## src/rtl/gmii_pkg.sv

```systemverilog
// Shared types and defaults for the GMII transmit arbiter.
package gmii_pkg;

    localparam int unsigned GMII_DW     = 8;
    localparam int unsigned LEN_W       = 14;
    localparam int unsigned GAP_W       = 8;
    localparam int unsigned CNT_W       = 16;
    localparam int unsigned IFG_DEF     = 12;
    localparam int unsigned MAX_LEN_DEF = 1536;

    localparam logic [LEN_W-1:0] LEN_SAT = '1;

    typedef enum logic [1:0] {
        IDLE = 2'd0,
        SEND = 2'd1,
        GAP  = 2'd2
    } gmii_state_e;

    // FWFT head of one packet buffer
    typedef struct packed {
        logic               valid;
        logic [GMII_DW-1:0] data;
        logic               er;
        logic               last;
    } src_head_t;

endpackage

```

## src/rtl/rr_arb2.sv

```systemverilog
// Two-way round-robin grant; prio flips away from the winner on each take.
module rr_arb2 (
    input  logic       clk,
    input  logic       rst_n,
    input  logic [1:0] req,
    input  logic       take,
    output logic       gnt
);

    logic prio;

    // A lone requester wins outright; a tie goes to prio.
    always_comb begin
        gnt = prio;
        if (req == 2'b01) begin
            gnt = 1'b0;
        end else if (req == 2'b10) begin
            gnt = 1'b1;
        end
    end

    always_ff @(posedge clk or negedge rst_n) begin
        if (!rst_n) begin
            prio <= 1'b0;
        end else if (take) begin
            prio <= ~gnt;
        end
    end

endmodule

```

## src/rtl/gmii_tx_arb.sv

```systemverilog
// Frame-granular 2:1 arbiter onto one GMII transmit port with IFG and jabber guard.
// Optional per-source frame and error counters when GMII_TX_ARB_STATS_EN is defined.
module gmii_tx_arb
    import gmii_pkg::*;
#(
    parameter int unsigned IFG     = IFG_DEF,
    parameter int unsigned MAX_LEN = MAX_LEN_DEF
) (
    input  logic               tx_clk,
    input  logic               rst_n,
    input  logic               s0_valid,
    input  logic [GMII_DW-1:0] s0_data,
    input  logic               s0_er,
    input  logic               s0_last,
    input  logic               s1_valid,
    input  logic [GMII_DW-1:0] s1_data,
    input  logic               s1_er,
    input  logic               s1_last,
    output logic               s0_rd,
    output logic               s1_rd,
    output logic [GMII_DW-1:0] tx_data,
    output logic               tx_en,
    output logic               tx_er,
    output logic               busy
`ifdef GMII_TX_ARB_STATS_EN
    ,
    output logic [CNT_W-1:0]   frm_cnt0,
    output logic [CNT_W-1:0]   frm_cnt1,
    output logic [CNT_W-1:0]   err_cnt
`endif
);

    gmii_state_e        state, state_nxt;
    logic               sel, sel_nxt;
    logic [LEN_W-1:0]   len, len_nxt;
    logic [GAP_W-1:0]   gap, gap_nxt;
    logic [GMII_DW-1:0] tx_data_nxt;
    logic               tx_en_nxt, tx_er_nxt;
    logic               take, gnt, pop, jab;
    src_head_t          s0_head, s1_head, head;

    assign s0_head = '{valid: s0_valid, data: s0_data, er: s0_er, last: s0_last};
    assign s1_head = '{valid: s1_valid, data: s1_data, er: s1_er, last: s1_last};
    assign head    = sel ? s1_head : s0_head;

    rr_arb2 u_rr (
        .clk   (tx_clk),
        .rst_n (rst_n),
        .req   ({s1_valid, s0_valid}),
        .take  (take),
        .gnt   (gnt)
    );

    // Next-state and next-output logic
    always_comb begin
        state_nxt   = state;
        sel_nxt     = sel;
        len_nxt     = len;
        gap_nxt     = gap;
        tx_data_nxt = '0;
        tx_en_nxt   = 1'b0;
        tx_er_nxt   = 1'b0;
        take        = 1'b0;
        pop         = 1'b0;
        jab         = 1'b0;
        unique case (state)
            IDLE: begin
                if (s0_valid || s1_valid) begin
                    take      = 1'b1;
                    sel_nxt   = gnt;
                    len_nxt   = '0;
                    state_nxt = SEND;
                end
            end
            SEND: begin
                pop         = head.valid;
                jab         = (len >= LEN_W'(MAX_LEN));
                tx_en_nxt   = 1'b1;
                tx_data_nxt = head.valid ? head.data : '0;
                // An empty head cannot stall the PHY, so send an errored idle byte
                tx_er_nxt   = (head.valid ? head.er : 1'b1) | jab;
                if (pop) begin
                    if (len != LEN_SAT) begin
                        len_nxt = len + LEN_W'(1);
                    end
                    if (head.last) begin
                        state_nxt = GAP;
                        gap_nxt   = GAP_W'(IFG - 2);
                    end
                end
            end
            GAP: begin
                if (gap == '0) begin
                    state_nxt = IDLE;
                end else begin
                    gap_nxt = gap - GAP_W'(1);
                end
            end
            default: state_nxt = IDLE;
        endcase
    end

    always_ff @(posedge tx_clk or negedge rst_n) begin
        if (!rst_n) begin
            state   <= IDLE;
            sel     <= 1'b0;
            len     <= '0;
            gap     <= '0;
            tx_data <= '0;
            tx_en   <= 1'b0;
            tx_er   <= 1'b0;
            busy    <= 1'b0;
        end else begin
            state   <= state_nxt;
            sel     <= sel_nxt;
            len     <= len_nxt;
            gap     <= gap_nxt;
            tx_data <= tx_data_nxt;
            tx_en   <= tx_en_nxt;
            tx_er   <= tx_er_nxt;
            busy    <= (state_nxt != IDLE);
        end
    end

    // Pops are qualified by rst_n so nothing leaves a buffer during reset
    assign s0_rd = rst_n && pop && !sel;
    assign s1_rd = rst_n && pop && sel;

`ifdef GMII_TX_ARB_STATS_EN
    logic frm_done, err_evt;

    assign frm_done = pop && head.last;
    assign err_evt  = (state == SEND) && (!head.valid || jab);

    always_ff @(posedge tx_clk or negedge rst_n) begin
        if (!rst_n) begin
            frm_cnt0 <= '0;
            frm_cnt1 <= '0;
            err_cnt  <= '0;
        end else begin
            frm_cnt0 <= frm_cnt0 + CNT_W'(frm_done && !sel);
            frm_cnt1 <= frm_cnt1 + CNT_W'(frm_done && sel);
            err_cnt  <= err_cnt + CNT_W'(err_evt);
        end
    end
`endif

endmodule

```

## config.mk

```make
export PLATFORM = asap7
export DESIGN_NAME = gmii_tx_arb
export DESIGN_NICKNAME = d
export VERILOG_FILES = /design/src/rtl/gmii_pkg.sv /design/src/rtl/rr_arb2.sv /design/src/rtl/gmii_tx_arb.sv
export SDC_FILE = /design/constraint.sdc
export NUM_CORES = 1
export LEC_CHECK = 0
export BUFFER_PORTS_ARGS = -buffer_cell BUFx2_ASAP7_75t_R
export CORE_MARGIN = 0.75
export CORE_UTILIZATION = 50
export CORNER = TC
export DETAILED_ROUTE_END_ITERATION = 8
export PLACE_DENSITY = 0.85
export RECOVER_POWER = 50
export SYNTH_ARGS = -nofsm -noshare
export SYNTH_HDL_FRONTEND = slang
export SYNTH_HIERARCHICAL = 1
export SYNTH_MINIMUM_KEEP_SIZE = 0
export SYNTH_SLANG_ARGS = --single-unit
```

## constraint.sdc

```tcl
# times in ps, capacitances in fF
create_clock -name tx_clk -period 340 [get_ports tx_clk]
set_clock_uncertainty 10 [all_clocks]
set_input_delay 51 -clock tx_clk [delete_from_list [all_inputs] [get_ports tx_clk]]
set_output_delay 51 -clock tx_clk [all_outputs]
set_load 2 [all_outputs]
```

==> summary.md <==
| Metric | Value |
|---|---|
| Setup TNS | `0 ps` |
| Syn Std Cell Area | `slightly above 30 µm²` |
| Wirelength per Cell | `roughly 1.5 µm` |
| Critical path class | `reg2reg` |
| TritonCTS buffer count | `5` |
| Worst-Margin Slew | `around 170 ps` |
| Crit Path Max Fanout | `15` |
| Pint | `0.326 mW` |
| Unrepaired setup endpoints after global routing | `no` |
| Area growth from synthesis to layout | `22.1%` |
| Pwr Total | `about 0.57 mW` |
| DP Worst Slack | `30.7 ps` |
| Static leakage | `roughly 25 nW` |
| Synth area leaders | `DFFASRHQNx1 46%, AND3x1 6.3%, OAI22x1 6.2%, AO21x1 5.7%, INVx1 4.1%` |
| ANT nets after route | `0` |
| Hpwl dp | `between 400 and 500 µm` |
| Hold Crit Endpoint | `tx_data[2]$_DFF_PN0_` |
| Diodes inserted | `0` |
| Starting Density | `0.519` |
| Slowest stage delay, CP | `77 ps` |
| Post-synthesis cell type count | `28` |
| Number of global-route vias before repair | `2227` |
| Sw Share | `0.426` |
| Synth top cells by count | `37 x DFFASRHQNx1, 29 x INVx1, 22 x AND3x1` |
| R2R depth | `5` |
| Tcrit/Tclk final | `0.941` |
| Pre-antenna DRT Iters | `3` |
| Slowest CP cell | `DFFASRHQNx1` |
| Register area share after synthesis | `0.457` |
| CTS Root Buffer Type | `BUFx2` |
| Core Area | `slightly below 60 µm²` |
| # IOs | `37` |
| Post-synthesis register bit count | `37` |
| Routed WL | `556 µm` |
| Placed cell area | `roughly 37 µm²` |
| Hold buffer count at cts | `0` |
| Worst hold path depth | `3` |
| Pwr dens | `between 15000 and 20000 nW/µm²` |
| Clk buf depth | `2` |
| Pins Over Slew Limit | `0` |
| RD Place Congestion | `0.545` |
| Share of layout cells above drive strength 1 | `0.326` |
| Peak VDD IR | `3.41 mV` |
| Vias per cell | `about 6.5` |
| Largest net degree at the start of global routing | `38` |
| Row count | `28` |
| Outcome | `finished clean` |
| GRT Total Usage | `0.0822` |
| Clock Latency Late Sink | `53 ps` |
| Max-Cap Viols | `0` |
| Drt drc | `0` |
| Die H | `just over 9 µm` |
| Clock network power share | `0.125` |
| Synth Warn # | `33` |
| FF-to-FF Start | `len[2]$_DFFE_PN0P_` |
| H-tree depth | `2` |
| Switch Pwr | `approximately 0.24 mW` |
| First DRT Iteration DRCs | `79` |
| Worst EP required | `roughly 360 ps` |
| Port Buf Inserts | `36` |
| Combinational group share of total power | `0.574` |
| Share of the synthesized area in the top cell type | `0.457` |
| Achievable Freq | `approximately 3100 MHz` |
| Post-CTS setup buffers | `0` |
| CTS sink cnt | `37` |
| Setup ws final | `20.2 ps` |
| Final setup fails | `0` |
| Sequence of cells on the critical path | `OR4x1, OR2x2, OR4x2, OA211x2, OAI22x1` |
| Sequential Power Share | `0.301` |
| CP arrival | `between 300 and 400 ps` |
| Startpoint Class | `flip-flop` |
| Hold Startpoint | `s1_data[2]` |
| Final instance area | `about 37 µm²` |
| Worst Setup End Kind | `flip-flop` |
| Cell taking the most area after synthesis | `DFFASRHQNx1` |
| Slew HR | `0.483` |
| Crit path time final | `320 ps` |
| TritonCTS clock tree | `built` |
| Worst reg2reg setup slack | `20 ps` |
| Avg Inst Size Synth | `approximately 0.14 µm²` |
| Die Area | `approximately 87 µm²` |
| Top FF cell, synth | `DFFASRHQNx1` |
| Async SR Flop Fraction | `1.00` |
| Count leader, synth | `DFFASRHQNx1` |
| Total grt overflow | `0` |
| Die width | `just over 9 µm` |
| Reg clk slew, reported paths | `between 30 and 40 ps` |
| Via Count | `approximately 2300` |
| First-pass GRT wire length | `~950 µm` |
| Final hold vios | `0` |
| Critical path origin | `len[2]$_DFFE_PN0P_` |
| Layout Nets | `327` |
| Gate Count Post-Synth | `around 220` |
| Worst R2R End | `len[5]$_DFFE_PN0P_` |
| Worst min-delay path class | `in2reg` |
| CTS resizes | `0` |
==> metal layers <==
layer	GRT usage	up-vias	routed length, µm
M7	0	-	0
M4	0.0249	23	53
M3	0.175	137	290
M2	0.176	1305	193
M5	0.0231	0	19
M6	0	0	0
M1	-	883	-
==> layout make-up <==
class	instances	area [µm²]
Fill cell	308	21.7
Sequential cell	37	14.0
Multi-Input combinational cell	138	14.0
Timing Repair Buffer	54	4.17
Tap cell	56	1.63
Tie cell	37	1.62
Inverter	30	1.33
Clock buffer	7	0.612
Clock inverter	1	0.0729
==> critical path: cells and delay by family (launching register included) <==
kind            cells  cell delay, ps
simple gates        3             143
flops               1              77
compound gates      2              68
==> layout by cell type, fill, tap and decap left out, types with 5 or more instances in the layout <==
cell,Yosys,layout
DFFASRHQNx1,37,37
AND3x1,22,22
AOI21x1,5,5
AO21x1,20,20
BUFx2,7,44
OA211x2,9,9
OR2x2,7,7
TIEHIx1,2,37
BUFx3,0,16
OAI22x1,13,13
AND2x2,11,11
NOR2x1,6,6
OR3x1,11,11
NAND2x1,10,10
OAI21x1,7,7
INVx1,29,29
==> power by group through the flow <==
stage | sequential [mW] | clock [mW] | combinational [mW]
floorplan | 0.176 | 0 | 0.271
global placement | 0.174 | 0 | 0.321
detailed placement | 0.175 | 0 | 0.325
CTS | 0.171 | 0.0718 | 0.326
global route | 0.174 | 0.0753 | 0.342
finish | 0.171 | 0.0708 | 0.326
==> worst max path at each step <==
stage                          end  depth (start not counted)  slack, ps
2_1_floorplan   len[8]$_DFFE_PN0P_                          7          7
3_3_place_gp   len[13]$_DFFE_PN0P_                          5         32
3_5_place_dp   len[13]$_DFFE_PN0P_                          5         31
4_1_cts                      s1_rd                          5         19
5_1_grt                      s1_rd                          5          6
6_report        len[5]$_DFFE_PN0P_                          5         20
==> state kept, by name, indices dropped and copies added (netlist names), 2 cells and up <==
name,count
len,14
gap,8
tx_data,8
state,2
==> cell families after synthesis <==
logic type,Yosys count,share of synthesized area
AOI/OAI and AO/OA,60,0.221
buffers and inverters,42,0.0836
and+or+nand+nor,77,0.231
DFF,37,0.457
other,2,0.00285
adders and majority gates,1,0.00475
==> stage by stage <==
step / util / cells / hold slack [ps]
after detailed placement: 0.622 / 352 / 47.5
final: 0.633 / 360 / 16.6
after CTS: 0.634 / 360 / 15.9
after floorplan: - / 254 / 19.8
after global placement: 0.622 / 352 / 47.9
after global routing: 0.633 / 360 / 13.9
Note: power is estimated with default switching activity, not from simulation.
